`src/rtl/vend_pkg.sv`:
```
// Shared types and codes for the vending-machine sequencer: state enum, coin/denomination
// codes and the credit-register input select codes.
package vend_pkg;

  typedef enum logic [3:0] {
    StInit,
    StCredit,
    StChkExc,
    StCost,
    StCheck,
    StPay,
    StDisp,
    StChgLoad,
    StChgOut,
    StFinish
  } state_e;

  localparam logic [1:0] DEN_1  = 2'b00;
  localparam logic [1:0] DEN_2  = 2'b01;
  localparam logic [1:0] DEN_10 = 2'b10;
  localparam logic [1:0] DEN_20 = 2'b11;

  localparam logic [1:0] A_SUM    = 2'b00;
  localparam logic [1:0] A_20     = 2'b10;
  localparam logic [1:0] A_REMAIN = 2'b11;

endpackage

```
`src/rtl/vend_ctrl.sv`:
```
// Sequencing FSM for the vending-machine datapath: coin accept, order check, cup dispense and
// greedy 20/10/2/1 change. Define PRICE_UPDATE_EN to let price_wr reload prices in CREDIT.
module vend_ctrl
  import vend_pkg::*;
(
  input  logic       CLK,
  input  logic       RST,
  input  logic       coin_valid,
  input  logic [1:0] coin_sel,
  output logic       coin_ready,
  input  logic       order_valid,
  input  logic       cancel,
  input  logic       price_wr,
  output logic       busy,
  output logic       cup_out,
  output logic       coin_out,
  output logic [1:0] coin_den,
  output logic       coin_reject,
  output logic       insufficient,
  output logic       LD_A,
  output logic       LD_B,
  output logic       LD_C,
  output logic       LD_D,
  output logic       LD_E,
  output logic       LD_CNT,
  output logic       LD_MEM,
  output logic       CD_D,
  output logic       CD_CNT,
  output logic       Sel_DIV_IN,
  output logic [1:0] Sel_A_IN,
  output logic [1:0] Sel_ADD_IN,
  output logic [1:0] Sel_DIVISOR,
  output logic       DP_CLR,
  input  logic       Z,
  input  logic       Z2,
  input  logic       exceed,
  input  logic       ready
);

  state_e     state_q;
  logic [1:0] den_q;

`ifndef PRICE_UPDATE_EN
  logic unused_price_wr;
  assign unused_price_wr = price_wr;
`endif

  always_ff @(posedge CLK) begin
    if (RST) begin
      state_q <= StInit;
      den_q   <= DEN_1;
    end else begin
      unique case (state_q)
        StInit:   state_q <= StCredit;
        StCredit: begin
          if (cancel) begin
            den_q   <= DEN_20;
            state_q <= StChgLoad;
          end else if (order_valid) begin
            state_q <= StCost;
          end else if (coin_valid) begin
            state_q <= StChkExc;
          end
        end
        StChkExc: state_q <= StCredit;
        StCost:   state_q <= StCheck;
        StCheck:  state_q <= ready ? StPay : StCredit;
        StPay: begin
          den_q   <= DEN_20;
          state_q <= StDisp;
        end
        StDisp:    if (Z2) state_q <= StChgLoad;
        StChgLoad: state_q <= StChgOut;
        StChgOut: begin
          if (Z) begin
            if (den_q == DEN_1) begin
              state_q <= StFinish;
            end else begin
              den_q   <= den_q - 2'd1;
              state_q <= StChgLoad;
            end
          end
        end
        StFinish: state_q <= StCredit;
        default:  state_q <= StInit;
      endcase
    end
  end

  always_comb begin
    coin_ready   = 1'b0;
    busy         = (state_q != StCredit);
    cup_out      = 1'b0;
    coin_out     = 1'b0;
    coin_den     = 2'b00;
    coin_reject  = 1'b0;
    insufficient = 1'b0;
    LD_A         = 1'b0;
    LD_B         = 1'b0;
    LD_C         = 1'b0;
    LD_D         = 1'b0;
    LD_E         = 1'b0;
    LD_CNT       = 1'b0;
    LD_MEM       = 1'b0;
    CD_D         = 1'b0;
    CD_CNT       = 1'b0;
    Sel_DIV_IN   = 1'b0;
    Sel_A_IN     = A_SUM;
    Sel_ADD_IN   = 2'b00;
    Sel_DIVISOR  = 2'b00;
    DP_CLR       = 1'b0;
    unique case (state_q)
      StInit: LD_MEM = 1'b1;
      StCredit: begin
        coin_ready = 1'b1;
        if (cancel) begin
          // Change sequence runs from state alone; nothing to load here.
        end else if (order_valid) begin
          LD_C = 1'b1;
          LD_D = 1'b1;
        end else if (coin_valid) begin
          LD_A       = 1'b1;
          Sel_A_IN   = A_SUM;
          Sel_ADD_IN = coin_sel;
`ifdef PRICE_UPDATE_EN
        end else if (price_wr) begin
          LD_MEM = 1'b1;
`endif
        end
      end
      StChkExc: begin
        if (exceed) begin
          LD_A        = 1'b1;
          Sel_A_IN    = A_20;
          coin_reject = 1'b1;
        end
      end
      StCost:  LD_E = 1'b1;
      StCheck: insufficient = ~ready;
      StPay: begin
        LD_A     = 1'b1;
        Sel_A_IN = A_REMAIN;
      end
      StDisp: begin
        if (!Z2) begin
          cup_out = 1'b1;
          CD_D    = 1'b1;
        end
      end
      StChgLoad: begin
        // Largest denomination divides the remaining credit; the rest divide the remainder.
        Sel_DIV_IN  = (den_q == DEN_20);
        Sel_DIVISOR = den_q;
        LD_CNT      = 1'b1;
        LD_B        = 1'b1;
      end
      StChgOut: begin
        if (!Z) begin
          coin_out = 1'b1;
          coin_den = den_q;
          CD_CNT   = 1'b1;
        end
      end
      StFinish: DP_CLR = 1'b1;
      default: ;
    endcase
  end

endmodule

```
`config.mk`:
```
export PLATFORM = ihp-sg13g2
export DESIGN_NAME = vend_ctrl
export DESIGN_NICKNAME = d
export VERILOG_FILES = /design/src/rtl/vend_pkg.sv /design/src/rtl/vend_ctrl.sv
export SDC_FILE = /design/constraint.sdc
export NUM_CORES = 1
export LEC_CHECK = 0
export BUFFER_PORTS_ARGS = -buffer_cell sg13g2_buf_1
export CAP_MARGIN = 20
export CORE_AREA = 17 17 80 83
export CTS_CLUSTER_DIAMETER = 200
export DETAILED_ROUTE_END_ITERATION = 7
export DIE_AREA = 0 0 97 100
export RECOVER_POWER = 100
export SYNTH_ARGS = -nofsm -noshare
export SYNTH_HDL_FRONTEND = slang
export SYNTH_SLANG_ARGS = --single-unit
```
`constraint.sdc`:
```
create_clock -name CLK -period 1.01 [get_ports CLK]
set_input_delay 0.0505 -clock CLK [delete_from_list [all_inputs] [get_ports CLK]]
set_output_delay 0.0505 -clock CLK [all_outputs]
set_load 0.005 [all_outputs]
```
======== Word level (Yosys, flattened, before mapping) ========
Index checks and enable logic that the tools add are counted.
operators by class
  $add $sub $neg .......................... 1
  equality and inequality tests ........... 16
  muxes and demuxes ....................... 41
  bitwise logic cells ..................... 1
  reductions and logical operators ........ 6
operators by type and width
  cell                   number
  $pmux W4 S8            1
  $mux W4                6
  $mux W2                11
  $mux W1                19
  $eq A4 B3 Y1 const B   4
  $eq A4 B2 Y1 const B   2
  $eq A4 B4 Y1 const B   2
  $ne A2 B2 Y1 const B   4
  $pmux W2 S3            1
  $eq A4 B1 Y1 const B   1
  $logic_not A4 Y1       1
  $ne A4 B1 Y1 const B   1
  $ne A4 B4 Y1 const B   1
  $pmux W2 S2            1
  $reduce_and A4 Y1      1
  $mux W3                1
  $pmux W1 S3            1
  $reduce_and A3 Y1      1
  $reduce_bool A3 Y1     1
  $reduce_or A3 Y1       1
  $eq A2 B2 Y1 const B   1
  $logic_not A2 Y1       1
  $sub A2 B1 Y2 const B  1
  $not A1 Y1             1
word-level totals
  register bits after elaboration ......... 6
  input bits .............................. 12
  output and inout port bits .............. 25
  word-level logic and storage cells ...... 67

======== Longest topological paths before layout ========
Gate-level depths: netlist (run 1).
  word-level depth ........................ 4
  mapped depth ............................ 6
  mapped depth without buffers ............ 5

======== Worst setup path before layout (run 1) ========
No wires, ideal clock.
  path type ............................... register to register
  start point ............................. register state_q[0]
  end point ............................... register state_q[3]
  setup time .............................. 0.120 ns
  arrival time ............................ 0.787 ns
  data required time ...................... 0.890 ns
  path slack .............................. 0.103 ns
  stages on the path, launching flop included .. 7
  buffers on the path ..................... 1
  clock period less this slack ............ 0.907 ns
  path through ............................ dfrbpq_1 buf_16 nand2b_2 or3_1 nor4_2 or4_1 o21ai_1
between the ends
  longest elaborated chain between the ends .. 3
  elaborated cells on any way between the ends .. 16
  those cells by class .................... eq/ne: 12; mux: 1; reduce/logical: 3
ends and longest elaborated chain
  element                                                          RTL line         text
  from (decl)                                                      vend_ctrl.sv:40  state_e state_q;
  from (signal assigned)                                           vend_ctrl.sv:50  state_q <= StInit;
  from (signal assigned)                                           vend_ctrl.sv:54  StInit: state_q <= StCredit;
  from (signal assigned)                                           vend_ctrl.sv:58  state_q <= StChgLoad;
  $eq A4 B4 Y1, or another cell as far along                       vend_ctrl.sv:53  unique case (state_q)
  $reduce_or A3 Y1 (no source line), or another cell as far along  --
  $pmux W4 S8 / $reduce_and A3 Y1 (equally long branches)          --
Parallel ways exist; a longest one is shown, timed or not.
A chain may end at the register's enable or synchronous reset.

======== Worst setup path after layout (run 1) ========
  start point ............................. register state_q[1]
  end point ............................... output port Sel_ADD_IN[0]
between the ends
  longest elaborated chain between the ends .. 2
ends and longest elaborated chain
  element       RTL line          text
  $eq A4 B1 Y1  vend_ctrl.sv:112  unique case (state_q)
  $mux W2       vend_ctrl.sv:112
  to (decl)     vend_ctrl.sv:31   output logic [1:0] Sel_ADD_IN,
No other way between the ends.

==> metrics, run 1 <==
status=finished with violations; failing checks=setup timing; max-slew violations=0; final-stage net count=172; reg-to-reg slack, setup=0 ns; Ports=37; Setup CP Type=register to output pin; Leak=0.1330 µW; dominant synthesized flop cell=dfrbpq_1; non-filler cells, final=158; Synth-to-Final Area Change=52.76%; initial antenna violation count=0; final antenna diode count=0; tap cell count=0; number of max-cap violations=0; GRT Util Overall=4.736%; Worst VDD drop=2.060 mV; area of the mapped netlist=1149 µm²; relative slew slack=93.94%; fmax=946.4 MHz; TritonCTS clock tree=done; endpoints failing hold=0; GR Util Metal2=14.54%; htree depth=1; Core Region=3774 µm²; WL per Instance=22.01 µm; min Tclk post-route=1.057 ns; top cell type's share of synthesized area=25.59%; DR iter-0 viols=43; most common cell after layout, fill and taps aside=buf_1; Clk Latency, worst-skew pair=0.14 ns; CTS root buf=buf_2; clock transition at the registers of the reported paths=0.04 ns; cell area power density=406.6 nW/µm²; RSZ-0062 raised after global routing=true; TritonRoute pass-1 iters=4; Yosys warnings=1; Worst EP arrival=1.01 ns; Avg Cell Area, Syn=12.48 µm²; Hold Crit Class=primary input to register; vias in the first global route=713; Final period util=104.6%; WHS Path Cells=2; Die X=97 µm; most frequent cells in the layout=buf_1 (50), buf_2 (14), nor2_1 (8), and2_1 (8), o21ai_1 (7); Metal4 track demand over resource=0%; layout cell share with drive strength beyond 1=25.95%; Seq/Total Area, Yosys=25.59%; Slew @ Worst Pin=0.1520 ns; Synth Instances=92; Die H=100 µm; placed cell areas=1424 µm²; Worst Clk Skew=0.002049 ns; Seq cells post-synth=6; Residual DRC=0; Initial Utilization=30.43%; TritonCTS buffer count=3; core occupancy in the finished layout=46.49%; RD Place Congestion=0.4705; Congestion Overflow GR=0; clk sinks=6; post-detail-place hpwl=2472 µm; PnR worst setup slack=-0.04661 ns; crit start category=register; area of the die=9700 µm²; post-synth top area cell=dfrbpq_1; pins over their fanout limit=0; Final Setup Violations=5; Clock Path Buffers=2; CP Max Fanout=4; worst reg2reg path depth=6; PortBufs=35; post-route ant nets=0; Metal3 usage=5.773%; row count=16; largest net degree at the start of global routing=9; FF-to-FF End=state_q[1]; Hold Path Origin=RST; Most Used Layer, Global Route=Metal2; via count=850; first-pass GRT wire length=4802 µm; Total Wirelength=3477 µm; Hold Path End=den_q[0]; fillcell total=254; Setup crit end kind=output pin; Distinct cells, synth=28; Placed Cells=137; WP data required=0.96 ns; Via density=5.380; R2R Path Start=state_q[1]; Design Area, Final=1755 µm²; Synth area leaders=dfrbpq_1 (26%), and2_1 (6.3%), nor2_1 (5.7%)
final cells by class:
| type | instances | area (µm²) | share of cell area [%] |
|---|---|---|---|
| Multi-Input combinational cell | 72 | 760.2 | 43.33 |
| Timing Repair Buffer | 66 | 580.6 | 33.09 |
| Tie cell | 6 | 43.55 | 2.482 |
| Clock buffer | 3 | 27.22 | 1.551 |
| Inverter | 5 | 41.73 | 2.378 |
| Sequential cell | 6 | 301.2 | 17.17 |
stage by stage:
stage	setup WS [ns]	TNS, ns	hold WS [ns]	power, µW
after global routing	-0.1075	-0.5813	0.1591	756.0
after global placement	0.07250	0	0.2647	533.6
final	-0.04661	-0.09012	0.1548	713.4
after CTS	-0.003550	-0.006401	0.1171	669.5
after floorplan	0.1025	0	0.1032	484.9
after detailed placement	0.04286	0	0.2761	537.4
synthesized netlist by cell type (2+ instances only):
cell type,number
a21oi_1,5
a22oi_1,2
and2_1,8
and3_1,2
buf_1,5
buf_8,2
dfrbpq_1,6
inv_1,4
nand2_1,5
nand3_1,5
nor2_1,9
nor2_2,2
nor2b_1,6
nor3_1,7
nor4_1,4
o21ai_1,7
or3_1,2
registers in the layout (all words and copies together) (netlist names):
| signal | cells |
|---|---|
| den_q | 2 |
| state_q | 4 |
cells by family after synthesis:
family	Yosys count	share of synthesized area (%)
compound gates	15	12.47
buf+inv	13	13.74
flops	6	25.59
other cells	1	0.6320
simple gates	57	47.55
timing repair:
action	in CTS	in global routing
endpoints found under the setup margin	12	18
setup buffers	4	14
hold buffers	0	0
resized for setup	13	23
endpoints found under the hold margin	0	0
pin swaps	5	10
power breakdown:
part	switching, µW	internal (µW)
Sequential	19.7	350
Clock	51.9	58.3
Combinational	119	115
Total	190	523
how the worst max path moves through the flow:
| stage | startpoint | to | slack, ns | cells after the start |
|---|---|---|---|---|
| finish | state_q[1] | Sel_ADD_IN[0] | -0.05 | 6 |
| global route | state_q[1] | Sel_ADD_IN[0] | -0.11 | 6 |
| CTS | state_q[2] | Sel_ADD_IN[0] | -0.004 | 6 |
| detailed placement | state_q[2] | den_q[0] | 0.04 | 6 |
| global placement | state_q[1] | state_q[1] | 0.07 | 5 |
| floorplan | state_q[0] | state_q[3] | 0.10 | 6 |
per-layer routing:
metal,vias to the layer above,wire length (µm)
Metal1,446,-
Metal3,26,1090
Metal5,-,0
Metal4,0,157
Metal2,378,2228
critical path, cell delays in order (launching register included):
cell and delay (ns):
dfrbpq_2 0.22, buf_8 0.09, or3_1 0.17, inv_2 0.04, and3_1 0.15, and2_1 0.11
buf_2 0.08
No activity file was read; power rests on OpenSTA's default activity.
==> run 2: changes to the inputs <==
PLACE_DENSITY_LB_ADDON = 0.15   (was default)
==> metrics, run 2 (synthesized netlist as in run 1, its figures left out) <==
Die H=100 µm (unchanged); PnR worst setup slack=-0.02292 ns (was -0.04661 ns); Initial Utilization=30.43% (unchanged); min Tclk post-route=1.033 ns (was 1.057 ns); R2R Path Start=state_q[2] (was state_q[1]); cell area power density=412.9 nW/µm² (was 406.6 nW/µm²); Setup crit end kind=output pin (unchanged); Design Area, Final=1689 µm² (was 1755 µm²); TritonCTS clock tree=done (unchanged); htree depth=1 (unchanged); Metal3 routed WL=1362 µm (was 1090 µm); Clock Path Buffers=2 (unchanged); row count=16 (unchanged); final antenna diode count=0 (unchanged); Synth-to-Final Area Change=47.08% (was 52.76%); relative slew slack=94.18% (was 93.94%); WP data required=0.96 ns (about the same); endpoints failing hold=0 (unchanged); Clk Latency, worst-skew pair=0.15 ns (was 0.14 ns); TritonRoute pass-1 iters=4 (unchanged); worst reg2reg path depth=6 (unchanged); largest net degree at the start of global routing=9 (unchanged); CTS root buf=buf_2 (unchanged); Final Setup Violations=9 (was 5); vias in the first global route=801 (was 713); max-slew violations=0 (unchanged); failing checks=setup timing (unchanged); Worst VDD drop=5.284 mV (was 2.060 mV); Final period util=102.3% (was 104.6%); clock transition at the registers of the reported paths=0.04 ns (about the same); Ports=37 (unchanged); tap cell count=0 (unchanged); via count=763 (was 850); CP Max Fanout=5 (was 4); WL per Instance=20.18 µm (was 22.01 µm); Die X=97 µm (unchanged); FF/Latch Area=299.4 µm² (was 301.2 µm²); most common cell after layout, fill and taps aside=buf_1 (unchanged); post-route ant nets=0 (unchanged); pins over their fanout limit=0 (unchanged); Critical Path Start=state_q[2] (was state_q[1]); largest register by flop count=state_q (unchanged); fmax=968.1 MHz (was 946.4 MHz); clk sinks=6 (unchanged); Leak=0.1334 µW (was 0.1330 µW); Worst EP arrival=0.98 ns (was 1.01 ns); WL Metal2=1807 µm (was 2228 µm); DR iter-0 viols=52 (was 43); fillcell total=269 (was 254); Hold Path Origin=RST (unchanged); Total Wirelength=3188 µm (was 3477 µm); layout cell share with drive strength beyond 1=22.78% (was 25.95%); Congestion Overflow GR=0 (unchanged); Residual DRC=0 (unchanged); post-detail-place hpwl=2550 µm (was 2472 µm); initial antenna violation count=0 (unchanged); number of max-cap violations=0 (unchanged); largest registers=state_q (4), den_q (2) (unchanged); most frequent cells in the layout=buf_1 (49), buf_2 (16), nor2_1 (8), and2_1 (8), o21ai_1 (7) (was buf_1 (50), buf_2 (14), nor2_1 (8), and2_1 (8), o21ai_1 (7)); Fin Hold WS=0.1284 ns (was 0.1548 ns); WHS Path Cells=2 (unchanged); wire length on Metal4=19 µm (was 157 µm); Core Region=3774 µm² (unchanged); first-pass GRT wire length=5248 µm (was 4802 µm); Setup CP Type=register to output pin (unchanged); status=finished with violations (unchanged); GRT Util Overall=4.847% (was 4.736%); Worst Clk Skew=0.005612 ns (was 0.002049 ns); TritonCTS buffer count=3 (unchanged); RD Place Congestion=0.5052 (was 0.4705); final-stage net count=172 (unchanged); PortBufs=35 (unchanged); max reg flops=4 (unchanged); RSZ-0062 raised after global routing=true (unchanged); crit start category=register (unchanged); placed cell areas=1475 µm² (was 1424 µm²); Slew @ Worst Pin=0.1460 ns (was 0.1520 ns); Setup WS pre-CTS=0.03320 ns (was 0.04286 ns); Via density=4.829 (was 5.380); Hold Crit Class=primary input to register (unchanged); area of the die=9700 µm² (unchanged); area of the multi-input gates=725.8 µm² (was 760.2 µm²)
## run 2: metal layers
metal   part of all wire (%)  global-route usage (%)
Metal2                    57                   12.95
Metal3                    43                   7.292
Metal4                  0.60                       0
Metal5                     0                       0
## run 2: per-stage QoR
step | power, µW | instances | utilization, % | setup TNS [ns]
CTS | 682.9 | 153 | 42.21 | -0.04088
global route | 743.9 | 158 | 44.76 | -1.220
detailed placement | 544.5 | 143 | 39.09 | 0
finish | 697.5 | 158 | 44.76 | -0.09783
floorplan | 484.9 | 97 | - | 0
global placement | 544.0 | 143 | 39.09 | 0
## run 2: area by class of cell
| class | instances | share of cell area [%] |
|---|---|---|
| clock buffers | 3 | 1.611 |
| inverters | 5 | 2.041 |
| multi-input cells | 72 | 42.96 |
| flip-flops and latches | 6 | 17.72 |
| tie cells | 6 | 2.578 |
| repair buffers | 66 | 33.08 |
## run 2: worst max-delay path, cell delays in order, from the launching register on
cell	delay, ns
dfrbpq_2	0.21
buf_8	0.08
nor2_2	0.10
buf_2	0.11
nand2_2	0.06
nor2_2	0.10
and2_1	0.11
buf_2	0.07
## run 2: what timing repair did
action                                  4_1_cts  5_1_grt
endpoints found under the hold margin         0        0
setup buffers                                 7        5
hold buffers                                  0        0
endpoints found under the setup margin       11       18
gates resized for setup                      12       18
cloned                                        0        0
pin swaps                                     6       12
## run 2: path summary, 6_finish.rpt
path	end	slack, ns
max reg2reg	state_q[3]	-0.01
max	coin_den[1]	-0.02
min reg2reg	den_q[0]	0.36
min	den_q[1]	0.13
## run 2: report_power, final
group | internal, µW | switching, µW
logic | 109 | 110
registers | 349 | 19.0
clock network | 58.2 | 52.0
total | 517 | 181
==> run 3: changes to the inputs <==
CELL_PAD_IN_SITES_DETAIL_PLACEMENT = 0   (was default)
CELL_PAD_IN_SITES_GLOBAL_PLACEMENT = 1   (was default)
GPL_ROUTABILITY_DRIVEN = 0   (was default)
MAX_ROUTING_LAYER = Metal4   (was default)
==> metrics, run 3 (synthesized netlist as in run 1, its figures left out) <==
Clk Latency, worst-skew pair=0.14 ns (was 0.15 ns); area of the die=9700 µm² (unchanged); final-stage net count=172 (unchanged); Hold Crit Class=primary input to register (unchanged); number of max-cap violations=0 (unchanged); CP Max Fanout=6 (was 5); Switching Fraction=25.88% (about the same); largest register by flop count=state_q (unchanged); WP data required=0.96 ns (about the same); Leak=0.1354 µW (was 0.1334 µW); Congestion Overflow GR=0 (unchanged); pins over their fanout limit=0 (unchanged); worst-path cell chain=nand2b_2, or3_1, inv_2, and3_1, and2_1, buf_2 (was buf_8, nor2_2, buf_2, nand2_2, nor2_2, and2_1, buf_2); Clock Path Buffers=2 (unchanged); Worst Clk Skew=0.003310 ns (was 0.005612 ns); Synth-to-Final Area Change=45.18% (was 47.08%); Clk network pwr share=15.5% (was 15.8%); fillcell total=261 (was 269); most common cell after layout, fill and taps aside=buf_1 (unchanged); Total Wirelength=3212 µm (was 3188 µm); row count=16 (unchanged); TritonRoute pass-1 iters=4 (unchanged); endpoints failing hold=0 (unchanged); TritonCTS clock tree=done (unchanged); FF/Latch Area=299.4 µm² (unchanged); Final TNS setup=0 ns (was -0.09783 ns); crit path buf inv count=2 (was 3); layout cell share with drive strength beyond 1=17.09% (was 22.78%); via count=827 (was 763); area of the multi-input gates=718.5 µm² (was 725.8 µm²); relative slew slack=94.29% (was 94.18%); Setup CP Type=register to output pin (unchanged); DR iter-0 viols=22 (was 52); TritonCTS buffer count=3 (unchanged); slowest CP cell=dfrbpq_2 (unchanged); max-slew violations=0 (unchanged); Final Setup Violations=0 (was 9); Initial Utilization=30.43% (unchanged); tap cell count=0 (unchanged); Ports=37 (unchanged); Core Region=3774 µm² (unchanged); vias in the first global route=805 (was 801); WL Metal2=1787 µm (was 1807 µm); post-route ant nets=0 (unchanged); largest net degree at the start of global routing=9 (unchanged); Residual DRC=0 (unchanged); wire length on Metal4=20 µm (was 19 µm); Via density=5.234 (was 4.829); Die X=97 µm (unchanged); Slew @ Worst Pin=0.1431 ns (was 0.1460 ns); WL per Instance=20.33 µm (was 20.18 µm); min Tclk post-route=0.9860 ns (was 1.033 ns); PortBufs=35 (unchanged); initial antenna violation count=0 (unchanged); Power Internal=515.3 µW (was 516.9 µW); Sw Pwr=180.0 µW (was 180.6 µW); Metal3 routed WL=1404 µm (was 1362 µm); Final period util=97.62% (was 102.3%); CTS root buf=buf_2 (unchanged); Worst EP arrival=0.94 ns (was 0.98 ns); worst stage delay on the critical path=0.24 ns (was 0.21 ns); cell area power density=417.0 nW/µm² (was 412.9 nW/µm²); logic gate share of total power=32.1% (was 31.4%); first-pass GRT wire length=5169 µm (was 5248 µm); fmax=1014 MHz (was 968.1 MHz); post-detail-place hpwl=2577 µm (was 2550 µm); final antenna diode count=0 (unchanged); Seq pwr share=52.4% (was 52.8%); clk sinks=6 (unchanged); clock transition at the registers of the reported paths=0.04 ns (about the same); htree depth=1 (unchanged); Largest delay share family, worst path=simple AND/OR/NAND/NOR gates (unchanged); largest registers=state_q (4), den_q (2) (unchanged); most frequent cells in the layout=buf_1 (57), nor2_1 (8), and2_1 (8), buf_2 (8), o21ai_1 (7) (was buf_1 (49), buf_2 (16), nor2_1 (8), and2_1 (8), o21ai_1 (7)); Worst VDD drop=3.308 mV (was 5.284 mV); Die H=100 µm (unchanged); crit start category=register (unchanged); max reg flops=4 (unchanged); Setup crit end kind=output pin (unchanged); RSZ-0062 raised after global routing=true (unchanged); GRT Util Overall=6.811% (was 4.847%); Final Power=695.4 µW (was 697.5 µW); status=finished, final reports clean (was finished with violations)
run 3: cell types whose count changed in the layout (fill, tap and decap cells not counted):
cell	before	now
buf_1	49	57
nor3_1	5	6
buf_2	16	8
nor3_2	2	1
run 3: worst paths after layout:
path / from / endpoint / slack [ns] / cells after the start
max: state_q[0] / Sel_ADD_IN[1] / 0.02 / 6
min: RST / den_q[1] / 0.14 / 2
max reg2reg: state_q[2] / den_q[1] / 0.03 / 7
min reg2reg: den_q[1] / den_q[1] / 0.38 / 2
run 3: per-stage QoR:
stage / instance area (µm²) / std cells / hold slack, ns / utilization [%] / worst slack [ns]
after detailed placement: 1482 / 143 / 0.2814 / 39.28 / 0.02559
after floorplan: 1185 / 97 / 0.1032 / - / 0.1025
after global routing: 1667 / 158 / 0.1456 / 44.18 / -0.05727
after CTS: 1568 / 151 / 0.1288 / 41.54 / 0.001838
final: 1667 / 158 / 0.1384 / 44.18 / 0.02399
after global placement: 1482 / 143 / 0.2729 / 39.28 / 0.03599
run 3: power groups by stage:
| stage | clock network [µW] | logic (µW) | registers [µW] |
|---|---|---|---|
| 2_1_floorplan | 0 | 123 | 362 |
| 5_1_grt | 127 | 248 | 366 |
| 3_5_place_dp | 0 | 187 | 364 |
| 4_1_cts | 111 | 202 | 363 |
| 3_3_place_gp | 0 | 186 | 364 |
| 6_report | 108 | 223 | 364 |
run 3: per-layer routing:
| metal | part of all wire [%] | track usage (%) | vias up |
|---|---|---|---|
| Metal1 | - | - | 445 |
| Metal5 | 0 | - | - |
| Metal3 | 44 | 7.026 | 10 |
| Metal4 | 0.62 | 0 | 0 |
| Metal2 | 56 | 13.32 | 372 |
run 3: layout make-up:
| type | count | area share [%] |
|---|---|---|
| repair buffers | 66 | 32.64 |
| inverters | 5 | 2.067 |
| clock buffers | 3 | 1.632 |
| tie cells | 6 | 2.612 |
| multi-input cells | 72 | 43.09 |
| flip-flops and latches | 6 | 17.95 |
run 3: timing repair:
action,4_1_cts,5_1_grt
setup endpoints to repair,12,21
hold buffers,0,0
pin swaps,2,9
setup buffers,5,7
resized for setup,8,11
